[src/rtl/mprj_io_mux_pkg.sv]
// mprj_io_mux_pkg
// Shared definitions for the pad arbiter: register offsets within the
// Wishbone window, the hand-over state encoding and STATUS field positions.
package mprj_io_mux_pkg;

   localparam logic [7:0] REG_SEL    = 8'h00;
   localparam logic [7:0] REG_CTRL   = 8'h04;
   localparam logic [7:0] REG_STATUS = 8'h08;

   typedef enum logic [1:0] {
      ST_OFF    = 2'd0,
      ST_ACTIVE = 2'd1,
      ST_DRAIN  = 2'd2
   } state_t;

   localparam int CTRL_EN_BIT      = 0;
   localparam int STATUS_STATE_LSB = 0;
   localparam int STATUS_OWNER_LSB = 8;
   localparam int STATUS_ERR_BIT   = 16;

endpackage

[src/rtl/mprj_io_mux_if.sv]
// mprj_io_mux_if
// Wishbone classic slave bundle between the management SoC and the pad
// arbiter.
//   cyc, stb, we  : bus strobes (master -> slave)
//   sel           : byte enables, only bit 0 is honoured by the arbiter
//   adr, dat_w    : address and write data
//   ack, dat_r    : acknowledge and read data (slave -> master)
interface mprj_io_mux_if;
   logic        cyc;
   logic        stb;
   logic        we;
   logic [3:0]  sel;
   logic [31:0] adr;
   logic [31:0] dat_w;
   logic        ack;
   logic [31:0] dat_r;

   modport master (output cyc, stb, we, sel, adr, dat_w, input ack, dat_r);
   modport slave  (input cyc, stb, we, sel, adr, dat_w, output ack, dat_r);
endinterface

[src/rtl/mprj_io_mux_wb_regs.sv]
// mprj_io_mux_wb_regs
// Wishbone decode, single-cycle ack and the SEL/CTRL/ERR registers.
//   clk, rst     : clock, async active-high reset
//   wb           : Wishbone slave bundle
//   state, owner : live FSM state and owner, reflected in STATUS
//   sel_q, en_q  : target owner and enable registers
//   sel_wr_stb   : one-cycle pulse in the ack cycle of a valid SEL write
module mprj_io_mux_wb_regs
   import mprj_io_mux_pkg::*;
#(
   parameter int          NUM_PROJ = 4,
   parameter logic [31:0] BASE_ADR = 32'h3000_0000,
   parameter int          SEL_W    = 2
) (
   input  logic             clk,
   input  logic             rst,
   mprj_io_mux_if.slave     wb,
   input  state_t           state,
   input  logic [SEL_W-1:0] owner,
   output logic [SEL_W-1:0] sel_q,
   output logic             en_q,
   output logic             sel_wr_stb
);

   logic        in_win;
   logic        req;
   logic        served;
   logic        acc;
   logic        wr;
   logic        sel_valid;
   logic        err_q;
   logic [31:0] status;
   logic [31:0] rd_data;
   logic        unused_sel;

   assign unused_sel = ^wb.sel[3:1];

   assign in_win    = (wb.adr[31:8] == BASE_ADR[31:8]);
   assign req       = wb.cyc & wb.stb & in_win;
   // served holds off a second ack until the strobe drops
   assign acc       = req & ~served;
   assign wr        = acc & wb.we & wb.sel[0];
   assign sel_valid = (wb.dat_w < 32'(NUM_PROJ));

   always_comb begin
      status = '0;
      status[STATUS_STATE_LSB +: 2]     = state;
      status[STATUS_OWNER_LSB +: SEL_W] = owner;
      status[STATUS_ERR_BIT]            = err_q;
      rd_data = '0;
      case (wb.adr[7:0])
         REG_SEL:    rd_data = 32'(sel_q);
         REG_CTRL:   rd_data[CTRL_EN_BIT] = en_q;
         REG_STATUS: rd_data = status;
         default:    rd_data = '0;
      endcase
   end

   always_ff @(posedge clk or posedge rst) begin
      if (rst) begin
         wb.ack     <= 1'b0;
         wb.dat_r   <= '0;
         served     <= 1'b0;
         sel_q      <= '0;
         en_q       <= 1'b0;
         err_q      <= 1'b0;
         sel_wr_stb <= 1'b0;
      end else begin
         wb.ack     <= acc;
         wb.dat_r   <= (acc & ~wb.we) ? rd_data : '0;
         served     <= req & (served | acc);
         sel_wr_stb <= 1'b0;
         if (wr) begin
            case (wb.adr[7:0])
               REG_SEL: begin
                  if (sel_valid) begin
                     sel_q      <= wb.dat_w[SEL_W-1:0];
                     sel_wr_stb <= 1'b1;
                  end else begin
                     err_q <= 1'b1;
                  end
               end
               REG_CTRL:   en_q  <= wb.dat_w[CTRL_EN_BIT];
               REG_STATUS: err_q <= 1'b0;
               default:    ;
            endcase
         end
      end
   end

endmodule

[src/rtl/mprj_io_mux.sv]
// mprj_io_mux
// Wishbone-controlled pad arbiter: one of NUM_PROJ user projects owns the
// whole pad bank; ownership changes pass through a tristated guard window.
//   wb_clk_i, wb_rst_i        : clock, async active-high reset
//   wbs                       : Wishbone slave bundle (SEL/CTRL/STATUS)
//   io_in / io_out / io_oeb   : Caravel pad bank (outputs registered)
//   proj_io_in/out/oeb        : per-project pad slices, PAD_W bits each
//   proj_rst                  : per-project reset, only the owner released
//   user_irq                  : one-cycle pulse when a hand-over completes
//
// state  | meaning
// OFF    | pads tristate, every project held in reset, waiting for EN
// DRAIN  | pads tristate, all projects in reset, guard counter running
// ACTIVE | owner drives pads and sees io_in, owner out of reset
module mprj_io_mux
   import mprj_io_mux_pkg::*;
#(
   parameter int          NUM_PROJ     = 4,
   parameter int          PAD_W        = 38,
   parameter logic [31:0] BASE_ADR     = 32'h3000_0000,
   parameter int          GUARD_CYCLES = 4
) (
   input  logic                      wb_clk_i,
   input  logic                      wb_rst_i,
   mprj_io_mux_if.slave              wbs,
   input  logic [PAD_W-1:0]          io_in,
   output logic [PAD_W-1:0]          io_out,
   output logic [PAD_W-1:0]          io_oeb,
   output logic [NUM_PROJ*PAD_W-1:0] proj_io_in,
   input  logic [NUM_PROJ*PAD_W-1:0] proj_io_out,
   input  logic [NUM_PROJ*PAD_W-1:0] proj_io_oeb,
   output logic [NUM_PROJ-1:0]       proj_rst,
   output logic                      user_irq
);

   localparam int SEL_W = $clog2(NUM_PROJ);
   localparam int CNT_W = $clog2(GUARD_CYCLES + 1);
   localparam logic [CNT_W-1:0] CNT_LOAD = CNT_W'(GUARD_CYCLES - 1);

   state_t           state;
   logic [SEL_W-1:0] owner;
   logic [SEL_W-1:0] target;
   logic [SEL_W-1:0] sel_q;
   logic [CNT_W-1:0] cnt;
   logic             en_q;
   logic             sel_wr_stb;
   logic [PAD_W-1:0] mux_out;
   logic [PAD_W-1:0] mux_oeb;

   mprj_io_mux_wb_regs #(
      .NUM_PROJ (NUM_PROJ),
      .BASE_ADR (BASE_ADR),
      .SEL_W    (SEL_W)
   ) u_wb_regs (
      .clk        (wb_clk_i),
      .rst        (wb_rst_i),
      .wb         (wbs),
      .state      (state),
      .owner      (owner),
      .sel_q      (sel_q),
      .en_q       (en_q),
      .sel_wr_stb (sel_wr_stb)
   );

   // Guard counter counts down from GUARD_CYCLES-1; terminal count is zero.
   always_ff @(posedge wb_clk_i or posedge wb_rst_i) begin
      if (wb_rst_i) begin
         state    <= ST_OFF;
         owner    <= '0;
         target   <= '0;
         cnt      <= '0;
         proj_rst <= '1;
         user_irq <= 1'b0;
      end else begin
         user_irq <= 1'b0;
         case (state)
            ST_OFF: begin
               if (en_q) begin
                  state  <= ST_DRAIN;
                  target <= sel_q;
                  cnt    <= CNT_LOAD;
               end
            end
            ST_ACTIVE: begin
               if (!en_q) begin
                  state    <= ST_OFF;
                  proj_rst <= '1;
               end else if (sel_wr_stb && (sel_q != owner)) begin
                  state    <= ST_DRAIN;
                  target   <= sel_q;
                  cnt      <= CNT_LOAD;
                  proj_rst <= '1;
               end
            end
            ST_DRAIN: begin
               if (!en_q) begin
                  state <= ST_OFF;
               end else if (sel_wr_stb) begin
                  target <= sel_q;
                  cnt    <= CNT_LOAD;
               end else if (cnt == '0) begin
                  state    <= ST_ACTIVE;
                  owner    <= target;
                  proj_rst <= ~(NUM_PROJ'(1) << target);
                  user_irq <= 1'b1;
               end else begin
                  cnt <= cnt - 1'b1;
               end
            end
            default: begin
               state    <= ST_OFF;
               proj_rst <= '1;
            end
         endcase
      end
   end

   always_comb begin
      mux_out    = '0;
      mux_oeb    = '1;
      proj_io_in = '0;
      for (int p = 0; p < NUM_PROJ; p++) begin
         if (owner == SEL_W'(p)) begin
            mux_out = proj_io_out[p*PAD_W +: PAD_W];
            mux_oeb = proj_io_oeb[p*PAD_W +: PAD_W];
            if (state == ST_ACTIVE) begin
               proj_io_in[p*PAD_W +: PAD_W] = io_in;
            end
         end
      end
   end

   // Pads follow the registered state, so a new owner only reaches the
   // pads once it has spent a full cycle out of reset.
   always_ff @(posedge wb_clk_i or posedge wb_rst_i) begin
      if (wb_rst_i) begin
         io_out <= '0;
         io_oeb <= '1;
      end else if (state == ST_ACTIVE) begin
         io_out <= mux_out;
         io_oeb <= mux_oeb;
      end else begin
         io_out <= '0;
         io_oeb <= '1;
      end
   end

endmodule
[src/flat_wrapper.sv]
// flat-port wrapper written by rule: the top's interface ports become plain ports
module mprj_io_mux_flat import mprj_io_mux_pkg::*;
#(
   parameter int          NUM_PROJ     = 4,
   parameter int          PAD_W        = 38,
   parameter logic [31:0] BASE_ADR     = 32'h3000_0000,
   parameter int          GUARD_CYCLES = 4
)
  (wb_clk_i, wb_rst_i, io_in, io_out, io_oeb, proj_io_in, proj_io_out, proj_io_oeb, proj_rst, user_irq, wbs_cyc, wbs_stb, wbs_we, wbs_sel, wbs_adr, wbs_dat_w, wbs_ack, wbs_dat_r);
  mprj_io_mux_if wbs_i ();
  input  logic wb_clk_i;
  input  logic wb_rst_i;
  input  logic [PAD_W-1:0] io_in;
  output logic [PAD_W-1:0] io_out;
  output logic [PAD_W-1:0] io_oeb;
  output logic [NUM_PROJ*PAD_W-1:0] proj_io_in;
  input  logic [NUM_PROJ*PAD_W-1:0] proj_io_out;
  input  logic [NUM_PROJ*PAD_W-1:0] proj_io_oeb;
  output logic [NUM_PROJ-1:0] proj_rst;
  output logic user_irq;
  input wire logic [$bits(wbs_i.cyc)-1:0] wbs_cyc;
  input wire logic [$bits(wbs_i.stb)-1:0] wbs_stb;
  input wire logic [$bits(wbs_i.we)-1:0] wbs_we;
  input wire logic [$bits(wbs_i.sel)-1:0] wbs_sel;
  input wire logic [$bits(wbs_i.adr)-1:0] wbs_adr;
  input wire logic [$bits(wbs_i.dat_w)-1:0] wbs_dat_w;
  output wire logic [$bits(wbs_i.ack)-1:0] wbs_ack;
  output wire logic [$bits(wbs_i.dat_r)-1:0] wbs_dat_r;
  assign wbs_i.cyc = wbs_cyc;
  assign wbs_i.stb = wbs_stb;
  assign wbs_i.we = wbs_we;
  assign wbs_i.sel = wbs_sel;
  assign wbs_i.adr = wbs_adr;
  assign wbs_i.dat_w = wbs_dat_w;
  assign wbs_ack = wbs_i.ack;
  assign wbs_dat_r = wbs_i.dat_r;
  mprj_io_mux #(.NUM_PROJ(NUM_PROJ), .PAD_W(PAD_W), .BASE_ADR(BASE_ADR), .GUARD_CYCLES(GUARD_CYCLES)) u_core (.wb_clk_i(wb_clk_i), .wb_rst_i(wb_rst_i), .wbs(wbs_i), .io_in(io_in), .io_out(io_out), .io_oeb(io_oeb), .proj_io_in(proj_io_in), .proj_io_out(proj_io_out), .proj_io_oeb(proj_io_oeb), .proj_rst(proj_rst), .user_irq(user_irq));
endmodule
[config.mk]
export PLATFORM = asap7
export DESIGN_NAME = mprj_io_mux_flat
export DESIGN_NICKNAME = d
export VERILOG_FILES = /design/src/rtl/mprj_io_mux_pkg.sv /design/src/rtl/mprj_io_mux_if.sv /design/src/rtl/mprj_io_mux_wb_regs.sv /design/src/rtl/mprj_io_mux.sv /design/src/flat_wrapper.sv
export SDC_FILE = /design/constraint.sdc
export NUM_CORES = 1
export LEC_CHECK = 0
export ABC_AREA = 1
export BUFFER_PORTS_ARGS = -buffer_cell BUFx4_ASAP7_75t_R
export CORE_AREA = 1 1 22.6 22.8
export CORNER = BC
export DETAILED_ROUTE_END_ITERATION = 16
export DIE_AREA = 0 0 23.6 23.8
export MAX_ROUTING_LAYER = M5
export PLACE_DENSITY_LB_ADDON = 0.1
export SYNTH_ARGS = -nofsm -noshare
export SYNTH_HDL_FRONTEND = slang
export SYNTH_SLANG_ARGS = --single-unit
[constraint.sdc]
# times in ps, capacitances in fF
create_clock -name wb_clk_i -period 300 [get_ports wb_clk_i]
set_input_delay 30 -clock wb_clk_i [delete_from_list [all_inputs] [get_ports wb_clk_i]]
set_output_delay 30 -clock wb_clk_i [all_outputs]
set_load 5 [all_outputs]
---- Yosys cells after proc, flatten, opt, wreduce, memory -nomap -nowiden ----
Cells that the tools add are included.
word-level totals
  bits in registers ....................... 129
  input bits .............................. 415
  output and inout port bits .............. 266
  logic and storage cells ................. 120
operators by class
  add/sub/neg operators ................... 1
  $lt $le $gt $ge ......................... 1
  equal/unequal tests ..................... 21
  shift-type cells ........................ 1
  multiplexer cells ....................... 53
  bitwise logic cells ..................... 13
  reductions and logical operators ........ 15
operators by type and width
  kind                  number
  $mux 38               15
  $lt 32x3->1 const B   1
  $mux 32               1
  $pmux 16 s2           1
  $eq 24x22->1 const B  1
  $mux 2                11
  $mux 4                5
  $mux 3                6
  $ne 2x2->1 const B    6
  $pmux 2 s3            2
  $pmux 4 s3            1
  $reduce_and 6->1      2
  $pmux 3 s3            1
  $eq 8x3->1 const B    1
  $eq 8x4->1 const B    1
  $logic_not 8->1       1
  $mux 1                8
  $reduce_and 4->1      2
  $and 1x1->1           7
  $eq 2x2->1 const B    3
  $ne 3x2->1 const B    2
  $ne 3x3->1 const B    2
  $reduce_and 3->1      2
  $reduce_and 5->1      1
  16 further kinds      22

---- Longest topological paths before layout ----
Gate-level depths: netlist of the first run.
  word-level depth ........................ 6
  depth in mapped cells ................... 9
  gate-level depth less buffers ........... 9

---- Cells and area by module ----
A second synthesis of the first run with hierarchy kept.
unflattened totals
  cells, all modules ...................... 1003
  area total of the unflattened synthesis .. 119.250 um2
by module, submodules not included
  module               instances  cells an instance  area an instance (um2)  seq. area each (um2)
  mprj_io_mux          1          829                99.902                  34.117
  mprj_io_mux_wb_regs  1          174                19.348                  4.549

---- Worst setup path before layout of the first run ----
OpenSTA, ideal clock, no wires.
  path type ............................... register to output
  from .................................... register u_core.state[1]
  to ...................................... output port proj_io_in[110]
  data arrival time ....................... 171.7 ps
  required time ........................... 270.0 ps
  setup slack ............................. 98.3 ps
  cell stages (with the launch flop) ...... 6
  path buffers ............................ 2
  path through ............................ DFFASRHQNx1 -> INVx1 -> NOR2x1 -> BUFx2 -> BUFx2 -> AND3x1
on the way
  word-level cells in the longest chain between the ends .. 3
ends and longest elaborated chain
  what                    RTL line            text
  start, declared         mprj_io_mux.sv:40   state_t state;
  start signal, assigned  mprj_io_mux.sv:68   state <= ST_OFF;
  start signal, assigned  mprj_io_mux.sv:79   state <= ST_DRAIN;
  start signal, assigned  mprj_io_mux.sv:86   state <= ST_OFF;
  $eq 2x1->1              mprj_io_mux.sv:126  if (state == ST_ACTIVE) begin
  $mux 38                 mprj_io_mux.sv:126
  $mux 38                 mprj_io_mux.sv:123  if (owner == SEL_W'(p)) begin
  end, declared           flat_wrapper.sv:16  output logic [NUM_PROJ*PAD_W-1:0] proj_io_in;
No other way between the ends.

---- Worst setup path in the final report of the first run ----
  from .................................... register u_core.state[1]
  to ...................................... output port proj_io_in[96]
The elaborated chain is that of the path after synthesis.

==> results list, run 1 <==
- Clock-pin slew reported for the worst setup and hold paths after clock tree synthesis: 16 ps
- Peak supply drop: 3130 uV
- The analysis attributes to cell leakage a power of 121 nW.
* Unrepaired setup endpoints after global routing: no
* Finished Core Util: 0.402
- Of the total power, registers draw 0.338.
- For the final routed database, the setup TNS stands at 0 ps.
- In the routed layout, each cell is associated on average with a via count of 6.49.
- After synthesis the netlist holds a flip-flop and latch count of 102.
- After the flow finishes, the layout carries non-filler instances totaling 1,817.
* Critical hold path startpoint: wbs_we
* Actual transition at the worst max-transition pin: 180 ps
- The via count of the first global-routing pass was 11,226.
- Crit end category: output port
* Synth area leader: DFFASRHQNx1
* Area fraction of the dominant cell type after synthesis: 0.345
- Relative slew slack: 0.438
- The setup check on the worst reg-to-reg path leaves a slack of 51 ps.
- The worst register-to-register path ends at u_core.io_oeb[12].
- For this run, the leading register cell type out of synthesis is DFFASRHQNx1.
- After detailed routing, the M4 layer carries 676 microns of wire.
- For this run, the detailed router's first-pass iteration total came to 4.
- The number of antenna diodes in the final layout is 0.
- Reg area: 38.7 sq um
- Class of the worst hold path: primary input to flip-flop
- At the end of routability-driven placement, the weighted congestion stood at 0.644.
- Data arrival, critical path: 252 ps
* Wire length of the first global-routing pass: 7.16 mm
- Worst skew pair latency: 44 ps
- After layout, the worst setup slack is 18.4 ps.
- Root buffer selected by CTS: BUFx8
- For this run, the total global-route usage over all layers was measured as 0.137.
- The worst setup path is launched from a flip-flop.
* Final Critical Period: 282 ps
- Syn Std Cell Area: 112 sq um
- Relative contribution of combinational cells to total power: 0.284
* First-iteration detailed-routing DRC count: 286
- Summing all multi-input logic gate instances after layout gives 58.5 sq um.
- Clock tree from TritonCTS: done
- Ratio of total power to cell area: 5310 nW/um^2
- Outcome: finished clean
* Number of remaining DRC errors: 0
* Synthesized instance count: 939
- Dividing the synthesized area by the synthesized cell count gives 0.119 sq um.
* CTS Sinks: 102
- Signed area change from the synthesized netlist to the final layout: 66.8%
* Delay of the slowest cell on the worst path: 48 ps
- Total grt overflow: 0
* Core area: 465 sq um
- For this block, the via count after detailed routing is 11,792.
- The path with the worst hold slack has its endpoint at u_core.u_wb_regs.wb.dat_r[0].
- Clock buffer count from CTS: 9
- Biggest area contributors in the synthesized netlist: DFFASRHQNx1, AND3x1, AO22x1, BUFx2, INVx1
- The critical path is of the flip-flop to output port type.
- Cell internal power was estimated by the tool at 0.000689 W.
- Number of routed nets with antenna violations: 0
* Length in cells of the worst reg-to-reg path: 6
* Number of nets at the end of the flow: 2,067
- Leading post-synthesis cells by instance count: AND3x1, INVx1, DFFASRHQNx1, BUFx2, AO22x1
* Switching power of the nets: 0.000303 W
- Starting utilization of the core area: 0.241
- After detailed routing, the average wire length per cell comes to 2.78 microns.
- The initialized floorplan defines 80 standard-cell rows.
- Max Cap Viol: 0
- Count of pins on the block boundary: 681
* Ratio of cells with drive above 1 in the final layout: 0.468
- Power comes to 0.000992 W.
- The share of total power dissipated in the clock network is 0.378.
* Vertical extent of the die: 23.8 microns
- Worst setup slack after placement: 67.0 ps
* M2 wire length: 1.74 mm
- Maximum number of pins on one net before global-route repair: 72
* HPWL after detailed placement: 4.11 mm
- Port Buf Inserts: 650
- Crit Reg-Reg Startpoint: u_core.owner[0]
- Library cells used by synthesis: 30
- F_max: 3.55 GHz
* # setup viols final: 0
- Walking the worst path, the cells encountered are INVx1, NOR2x2, BUFx6f, AND3x1, BUFx4.
- Largest fanout of any net on the critical path: 71
- M3 WL: 2.06 mm
- Yosys instantiated no cell more often than AND3x1.
- Across the routed clock network, the largest skew measured is 2.42 ps.
- The die is 23.6 microns wide.
- Critical path's slowest cell: DFFASRHQNx1
- Sw Share: 0.306
- Count of placed standard cells including taps: 1,797
- Area of the die: 562 sq um
- Post-detailed-routing wire length: 5.05 mm
* H-tree lvl count: 3
- Final hold violation count: 0
- The share of the Yosys chip area taken by registers is 0.345.
- Number of buffers between clock root and the deepest sink: 2
- Share of synthesized registers carrying an async set or reset: 1.00
- Portion of the clock cycle consumed by the worst path in the final layout: 0.939
- The number of gates resized after CTS was 0.
- Data required time of the critical path: 270 ps
* Hold path depth: 3
- Count of fill cells added during filler insertion: 2,464
- Number of pins with negative max-slew slack in the final report: 0
- For this run, the number of Yosys warnings is 1.
routing by layer:
metal  vias to the layer above  share of wire  global-route usage
M6                           0              0                   -
M4                         425           0.13              0.0632
M5                           0           0.11              0.0649
M1                        4441              -                   -
M3                         966           0.41               0.184
M7                           -              0                   -
M2                        5960           0.34               0.213
logic make-up (layout without fill, tap and decap cells):
family                    Yosys count  in the layout  synth area share
and+or+nand+nor                   312            312             0.255
buffers and inverters             263            854             0.133
AOI/OAI and AO/OA                 257            257             0.262
DFF                               102            102             0.345
xor gates and xnor gates            3              3           0.00429
other                               2            129          0.000781
stage by stage:
stage	hold slack (ps)	area, sq um
after floorplan	30.6	118
after global placement	37.7	184
after detailed placement	36.9	184
after CTS	7.31	187
after global routing	7.98	187
final	10.5	187
flip-flops by register name (all words and copies together), names as in the netlist, 2 cells and up:
signal,count
u_core.io_oeb,38
u_core.u_wb_regs.wb.dat_r,5
u_core.target,2
u_core.u_wb_regs.sel_q,2
u_core.io_out,38
u_core.proj_rst,4
u_core.cnt,3
u_core.state,2
u_core.owner,2
layout make-up:
cell class	count	area share
Timing Repair Buffer	681	0.373
Multi-Input combinational cell	572	0.313
Sequential cell	102	0.207
Inverter	157	0.0371
Tie cell	129	0.0302
Tap cell	160	0.0250
Clock buffer	10	0.00936
Clock inverter	6	0.00562
worst max-delay path: cells and delay by family (launching register included):
| family | cells | cell delay [ps] |
|---|---|---|
| simple gates | 2 | 51 |
| buf+inv | 3 | 67 |
| flops | 1 | 48 |
how the worst max path moves through the flow:
| stage | start | end |
|---|---|---|
| 6_report | u_core.state[1] | proj_io_in[96] |
| 5_1_grt | u_core.owner[0] | proj_io_in[40] |
| 4_1_cts | u_core.owner[0] | proj_io_in[48] |
| 3_5_place_dp | u_core.owner[0] | proj_io_in[48] |
| 3_3_place_gp | u_core.state[1] | u_core.proj_rst[3] |
| 2_1_floorplan | u_core.state[1] | proj_io_in[110] |
power by group through the flow:
stage,Sequential [W],Clock (W),Combinational [W]
finish,0.000335,0.000375,0.000282
floorplan,0.000344,0,0.0000785
global route,0.000335,0.000400,0.000294
CTS,0.000335,0.000385,0.000283
global placement,0.000344,0,0.000280
detailed placement,0.000344,0,0.000281
layout by cell type (no fill, tap or decap), drive strengths merged:
cell	count
BUF	691
AND3	167
INV	161
DFFASRHQN	102
TIEHI	102
AO22	79
AO21	78
NAND2	70
NOR2	60
OA21	45
AO221	36
TIELO	27
OAI21	13
AND2	5
AOI21	4
XNOR2	3
NAND3	3
AND4	2
NOR3	2
AOI22	2
CKINVDC	2
OR2	2
AND5	1
repair_timing:
item	in CTS	in global routing
setup endpoints to repair	0	31
hold buffers	2	0
endpoints found under the hold margin	2	0
setup buffers	0	2
(Power assumes the default switching activity.)
==> run 2, diff against run 1 <==
--- a/config.mk
+++ b/config.mk
@@ -5,12 +5,11 @@
 export SDC_FILE = /design/constraint.sdc
 export NUM_CORES = 1
 export LEC_CHECK = 0
-export ABC_AREA = 1
 export BUFFER_PORTS_ARGS = -buffer_cell BUFx4_ASAP7_75t_R
-export CORE_AREA = 1 1 22.6 22.8
+export CORE_AREA = 1 1 22.5 22.7
 export CORNER = BC
 export DETAILED_ROUTE_END_ITERATION = 16
-export DIE_AREA = 0 0 23.6 23.8
+export DIE_AREA = 0 0 23.5 23.7
 export MAX_ROUTING_LAYER = M5
 export PLACE_DENSITY_LB_ADDON = 0.1
 export SYNTH_ARGS = -nofsm -noshare
==> run 2 against run 1 <==
Worst hold slack worse by 3.6 ps. Routed wire length is 1.7% lower. Non-clock buffer count is 6 lower. Synthesized area is 7.4% higher. Via count is 5.5% higher. Synthesized cell count is 15% higher. Clock-buffer cell count is 1 higher. First-iteration DRC count is 29% lower. Clock skew is 1.2 ps higher. Combinational power is 15% higher. Sequential share of layout area is 0.72 points lower. Sequential power hardly changed.
==> results list, run 2 <==
- Outcome: finished clean
- Via count: 12,439
- DRT Pass-1 Iters: 4
- Yosys instantiated no cell more often than INVx1.
- Count of placed standard cells in the final layout, fillers left out: 1,937
- In this run, post-CTS hold repair placed 0 buffers.
- For this run, global-route usage on M2 was measured as 0.209.
* Sequential power share: 0.324
- The final-report hold violation count was 0.
- The worst path needs 279 ps of the cycle, external delays included.
- Main flop type after synthesis: DFFASRHQNx1
- Internal reg-to-reg setup slack: 67 ps
- Biggest regs: u_core.io_oeb x38, u_core.io_out x38, u_core.u_wb_regs.wb.dat_r x5
* Post-CTS repair timing setup buffer count: 0
- Busiest layer in global routing: M2
- In this run the number of H-tree levels came out at 3.
- Counting the buffers created by CTS gives 9.
- The worst register-to-register path has a depth of 5.
- In this run the worst hold path is classified as primary input to flip-flop.
* Vertical extent of the die: 23.7 microns
- Site Rows: 80
- Hold path depth: 3
- Resized cells post-CTS: 0
* Count of placed standard cells including taps: 1,921
- Signed area change from the synthesized netlist to the final layout: 60.8%
- Ratio of total power to cell area: 5360 nW/um^2
- For the pin with the worst max-slew slack, the measured transition is 160 ps.
- Horizontal die dimension: 23.5 microns
- Data on the critical path arrives at its endpoint at 249 ps.
- The worst setup path is captured at an output port.
- For this run, global-route usage on M3 was measured as 0.191.
- Peak supply drop: 2580 uV
- Total grt overflow: 0
* Switching power of the nets: 0.000311 W
* Synthesized instance count: 1,080
- The via count of the first global-routing pass is 11,967.
* Max Cap Viol: 0
- CTS Sinks: 102
- Portion of the clock cycle consumed by the worst path in the final layout: 0.931
* Synth area leader: DFFASRHQNx1
- Final hold analysis gives a worst-case slack of 6.82 ps.
* Data required time of the critical path: 270 ps
* Clock-pin slew reported for the worst setup and hold paths after clock tree synthesis: 15 ps
- In this run the remaining antenna-violating nets after routing total 0.
* Crit Reg-Reg Startpoint: u_core.owner[1]
- Worst setup slack after placement: 65.2 ps
* Number of buffers between clock root and the deepest sink: 2
- For this run, design rule violations remaining after detail routing come to 0.
* Internal portion of total power: 0.000727 W
- Root buffer selected by CTS: BUFx8
- # setup viols final: 0
* Post-detailed-routing wire length: 4.96 mm
- Number of nets at the end of the flow: 2,187
- Largest fanout of any net on the critical path: 58
- In the final layout, the share of cells above drive strength 1 is 0.535.
* Number of diodes added for antenna fixing: 0
- Element type at the critical path start: flip-flop
- After routing, the total negative slack on setup checks comes to 0 ps.
* Leakage Power: 132 nW
- Final estimated routing congestion in global placement: 0.613
* Wire length of the first global-routing pass: 7.19 mm
* Syn_area_per_cell: 0.111 sq um
* M4 usage: 0.0569
- Dividing the detail-routed wire length by the instance count gives 2.56 microns.
- Part of the Yosys area used for sequential elements: 0.321
- Commonest cells after routing, fill and taps aside: BUFx4, INVx1, AND3x1
* Worst skew pair latency: 46 ps
- For this run, the number of Yosys warnings is 1.
- HPWL after detailed placement: 4.06 mm
- Leading cell type in the layout, fill and taps excluded: BUFx4
- Setup repair after global routing left no endpoint under its margin.
- After synthesis, the netlist uses 26 different library cells.
- Area fraction of the dominant cell type after synthesis: 0.321
- After synthesis, the most frequently instantiated cells are INVx1, AND3x1, BUFx2, OA211x2, DFFASRHQNx1.
- In the synthesized netlist the async set-or-reset flop fraction comes to 1.00.
* Reg2reg end: u_core.io_out[1]
- Power comes to 0.00104 W.
- Relative slew slack: 0.500
- First-iteration detailed-routing DRC count: 204
* Biggest area contributors in the synthesized netlist: DFFASRHQNx1, AND3x1, OA211x2, BUFx2, INVx1
- In this run the most critical hold path is launched from wbs_we.
- Clock tree from TritonCTS: done
- Synthesis inferred 102 register bits.
* Aggregate global-route resource usage: 0.136
- The count of buffers added on input and output ports is 650.
- The clock arrives with 3.64 ps of skew.
* Sw Share: 0.300
- Entering global routing, the biggest net connects 84 pins.
* Core area: 463 sq um
- Timing would allow up to 3.58 GHz.
- Area of the die: 557 sq um
- Worst hold endpoint: u_core.u_wb_regs.wb.dat_r[0]
* Syn Std Cell Area: 120 sq um
* Share of power burned in the clock network: 0.364
- Final WS setup: 20.6 ps
* Number of pins with negative max-slew slack in the final report: 0
- Starting utilization of the core area: 0.260
- After detailed routing, the number of vias per cell comes to 6.42.
- Relative contribution of combinational cells to total power: 0.312
- Type of the worst setup path: flip-flop to output port
- Count of pins on the block boundary: 681
-- run 2: layout make-up --
type	count	area, sq um
Multi-Input combinational cell	668	64.7
Tie cell	129	5.64
Fill cell	2537	269
Inverter	187	8.24
Sequential cell	102	38.7
Tap cell	160	4.67
Timing Repair Buffer	675	69.2
Clock buffer	11	1.88
Clock inverter	5	0.685
-- run 2: critical path, cell delays in order, from the launching register on --
cell and delay (ps):
DFFASRHQNx1 44, INVx1 19, AND2x4 26, BUFx3 40, AND3x1 23, BUFx4 22
-- run 2: how the worst max path moves through the flow --
stage / startpoint / to / slack [ps] / cells past startpoint
6_report: u_core.state[0] / proj_io_in[132] / 21 / 5
5_1_grt: u_core.state[0] / proj_io_in[14] / 7 / 5
4_1_cts: u_core.owner[1] / proj_io_in[132] / 21 / 5
3_5_place_dp: u_core.owner[1] / u_core.io_out[1] / 65 / 5
3_3_place_gp: u_core.owner[1] / u_core.io_out[1] / 67 / 5
2_1_floorplan: u_core.state[0] / proj_io_in[150] / 88 / 6
-- run 2: metal layers --
metal | routed length [microns] | vias up
M2 | 1680 | 6252
M6 | 0 | 0
M7 | 0 | -
M4 | 675 | 391
M5 | 519 | 0
M1 | - | 4808
M3 | 2090 | 988
-- run 2: stage by stage --
step / area, sq um / util
3_3_place_gp: 191 / 0.413
6_report: 194 / 0.418
3_5_place_dp: 191 / 0.413
5_1_grt: 194 / 0.418
4_1_cts: 194 / 0.418
2_1_floorplan: 126 / -
-- run 2: cell families after synthesis --
| kind of cell | count (synthesis) | synth area share |
|---|---|---|
| simple gates | 410 | 0.307 |
| buf+inv | 308 | 0.141 |
| compound gates | 256 | 0.227 |
| flops | 102 | 0.321 |
| xor+xnor | 2 | 0.00266 |
| other cells | 2 | 0.000726 |
-- run 2: power groups by stage --
stage	clock [W]	combinational, W	sequential [W]
global placement	0	0.000322	0.000346
detailed placement	0	0.000324	0.000346
CTS	0.000388	0.000325	0.000337
floorplan	0	0.000116	0.000346
global route	0.000403	0.000338	0.000336
finish	0.000378	0.000324	0.000336
==> run 3, diff against run 2 <==
--- a/config.mk
+++ b/config.mk
@@ -12,6 +12,8 @@
 export DIE_AREA = 0 0 23.5 23.7
 export MAX_ROUTING_LAYER = M5
 export PLACE_DENSITY_LB_ADDON = 0.1
+export REMOVE_ABC_BUFFERS = 1
+export SLEW_MARGIN = 20
 export SYNTH_ARGS = -nofsm -noshare
 export SYNTH_HDL_FRONTEND = slang
 export SYNTH_SLANG_ARGS = --single-unit
==> run 3 against run 2 <==
Total power rose by 0.32%. Sequential power is essentially flat. Final area is 0.35% higher. Clock skew shrank 0.65 ps. Die area unchanged. Via count grew 1.6%. Clock power rose by 1%. Non-clock buffer count is 5 lower. Largest cell class unchanged. Clock-buffer cell count decreased by 2. Worst setup slack lost 4.4 ps. Global-route usage hardly changed.
==> results list, run 3 (synthesis results as in run 2) <==
- The library cell used most frequently in the layout, excluding fill and tap cells, is BUFx4.
- F_max: 3.52 GHz
- OpenSTA, run right after detailed placement, puts the worst setup slack at 51.6 ps.
* Data required time of the critical path: 270 ps
- Clock-pin slew reported for the worst setup and hold paths after clock tree synthesis: 17 ps
- Number of nets at the end of the flow: 2,182
* Type of the worst setup path: flip-flop to output port
- HPWL after detailed placement: 4.04 mm
* GRT M2 Usage: 0.220
* Number of buffers between clock root and the deepest sink: 2
- Number of routed nets with antenna violations: 0
- Total power for the finished layout comes to 0.00104 W.
* Commonest cells after routing, fill and taps aside: BUFx4, INVx1, AND3x1
* Wire length of the first global-routing pass: 7.17 mm
- Clock buffer count from CTS: 9
- Port buffering added 650 buffers.
- Number of diodes added for antenna fixing: 0
- Class of the worst hold path: primary input to flip-flop
- Ratio of total power to cell area: 5360 nW/um^2
- Relative slew slack: 0.569
- The detailed router put a total of 1.78 mm of wire on M2.
- After detailed routing, the M4 layer carries 689 microns of wire.
- M3 WL: 1.92 mm
- The flow ran to the end, and the final reports show no timing, DRC or antenna violations.
- For this design the top-level I/O count stands at 681.
- Data arrival, critical path: 254 ps
- Portion of the clock cycle consumed by the worst path in the final layout: 0.946
- In this run, placement finished with an instance count of 1,915.
- TritonCTS built the clock tree.
- The total area inside the core boundary comes to 463 sq um.
- DR WL/cell: 2.58 microns
- M4 usage: 0.0603
- VDD sags by at most 2530 uV.
- After detailed placement, the total cell area comes to 191 sq um.
* Internal reg-to-reg setup slack: 52 ps
* Number of pins with negative max-slew slack in the final report: 0
- DR vias/cell: 6.54
- # setup viols final: 0
* Via count: 12,639
- For this configuration, the core starts out at a cell density of 0.260.
- The final-report hold violation count was 0.
- Signed area change from the synthesized netlist to the final layout: 61.4%
- The initialized floorplan defines 80 standard-cell rows.
* Hold buffer count at CTS: 0
- Number of remaining DRC errors: 0
- Max-cap violations in this run came to 0.
- DRT Pass-1 Iters: 4
- STA classifies the critical path endpoint as an output port.
- Maximum number of pins on one net before global-route repair: 78
- Clock Skew: 2.99 ps
- In the final layout, the registers with the most flip-flops are u_core.io_oeb x38, u_core.io_out x38, u_core.u_wb_regs.wb.dat_r x5.
* Aggregate global-route resource usage: 0.136
* Finished Core Util: 0.420
- Count of placed standard cells in the final layout, fillers left out: 1,932
- Final WS setup: 16.2 ps
- Largest fanout of any net on the critical path: 57
* Actual transition at the worst max-transition pin: 138 ps
- The worst setup path is launched from a flip-flop.
* Resized cells post-CTS: 0
- Vertical extent of the die: 23.7 microns
- Root buffer selected by CTS: BUFx8
- Unrepaired setup endpoints after global routing: no
* Post-detailed-routing wire length: 4.98 mm
* CTS Sinks: 102
* Area of all placed cells without fillers: 194 sq um
* Ratio of cells with drive above 1 in the final layout: 0.533
- The die covers 557 sq um.
- Final estimated routing congestion in global placement: 0.713
* Horizontal die dimension: 23.5 microns
* Post-CTS repair timing setup buffer count: 1
- The analysis attributes to cell leakage a power of 132 nW.
* First-iteration detailed-routing DRC count: 249
* Busiest layer in global routing: M2
- Worst skew pair latency: 44 ps
- Total grt overflow: 0
- Via count of the first global-routing pass: 12,290
- Final Critical Period: 284 ps
- In the global route stage, M3 resource usage came out at 0.173.
- The H-tree was split into 3 levels.
[run 3: cell types whose count changed in the layout (fill, tap and decap cells not counted), sizes merged]
cell     previous run  this run
CKINVDC             1         5
INV               191       189
BUF               686       679
[run 3: worst max-delay path, stage by stage (launching register included)]
cell,delay (ps)
DFFASRHQNx1,45
INVx1,19
AND2x4,35
BUFx24,32
AND3x1,26
BUFx4,22
[run 3: per-stage QoR]
step                TNS, ps  hold slack [ps]
global route              0             2.57
finish                    0             5.91
detailed placement        0             37.0
floorplan           -123582             34.8
CTS                       0             2.50
global placement          0             36.9
[run 3: power by group]
| part | internal, W | total [W] | leakage, nW | switching [W] |
|---|---|---|---|---|
| Combinational | 0.000215 | 0.000324 | 118 | 0.000109 |
| Sequential | 0.000336 | 0.000336 | 11.3 | 0.00000000000184 |
| Clock | 0.000161 | 0.000382 | 2.10 | 0.000221 |
[run 3: path summary, 6_finish.rpt]
kind | from | endpoint | depth (start not counted)
worst max-delay path | u_core.state[0] | proj_io_in[144] | 5
worst min-delay path | wbs_we | u_core.u_wb_regs.wb.dat_r[0] | 3
worst max register to register | u_core.owner[1] | u_core.io_out[27] | 6
worst min register to register | u_core.cnt[2] | u_core.cnt[2] | 1
max in group asynchronous | wb_rst_i | u_core.io_oeb[37] | 3
min in group asynchronous | wb_rst_i | u_core.io_out[36] | 2
[run 3: area by class of cell]
type                       count  area [sq um]
inverter                     187          8.24
clock buffer                   9          1.57
fill                        2528           269
timing repair buffer         670          69.0
tie                          129          5.64
sequential                   102          38.7
tap                          160          4.67
multi-input combinational    668          64.7
clock inverter                 7          1.87
[run 3: per-layer routing]
| metal | part of all wire | vias to the layer above |
|---|---|---|
| M6 | 0 | 0 |
| M1 | - | 4798 |
| M4 | 0.14 | 371 |
| M3 | 0.39 | 1036 |
| M2 | 0.36 | 6434 |
| M5 | 0.12 | 0 |
| M7 | 0 | - |
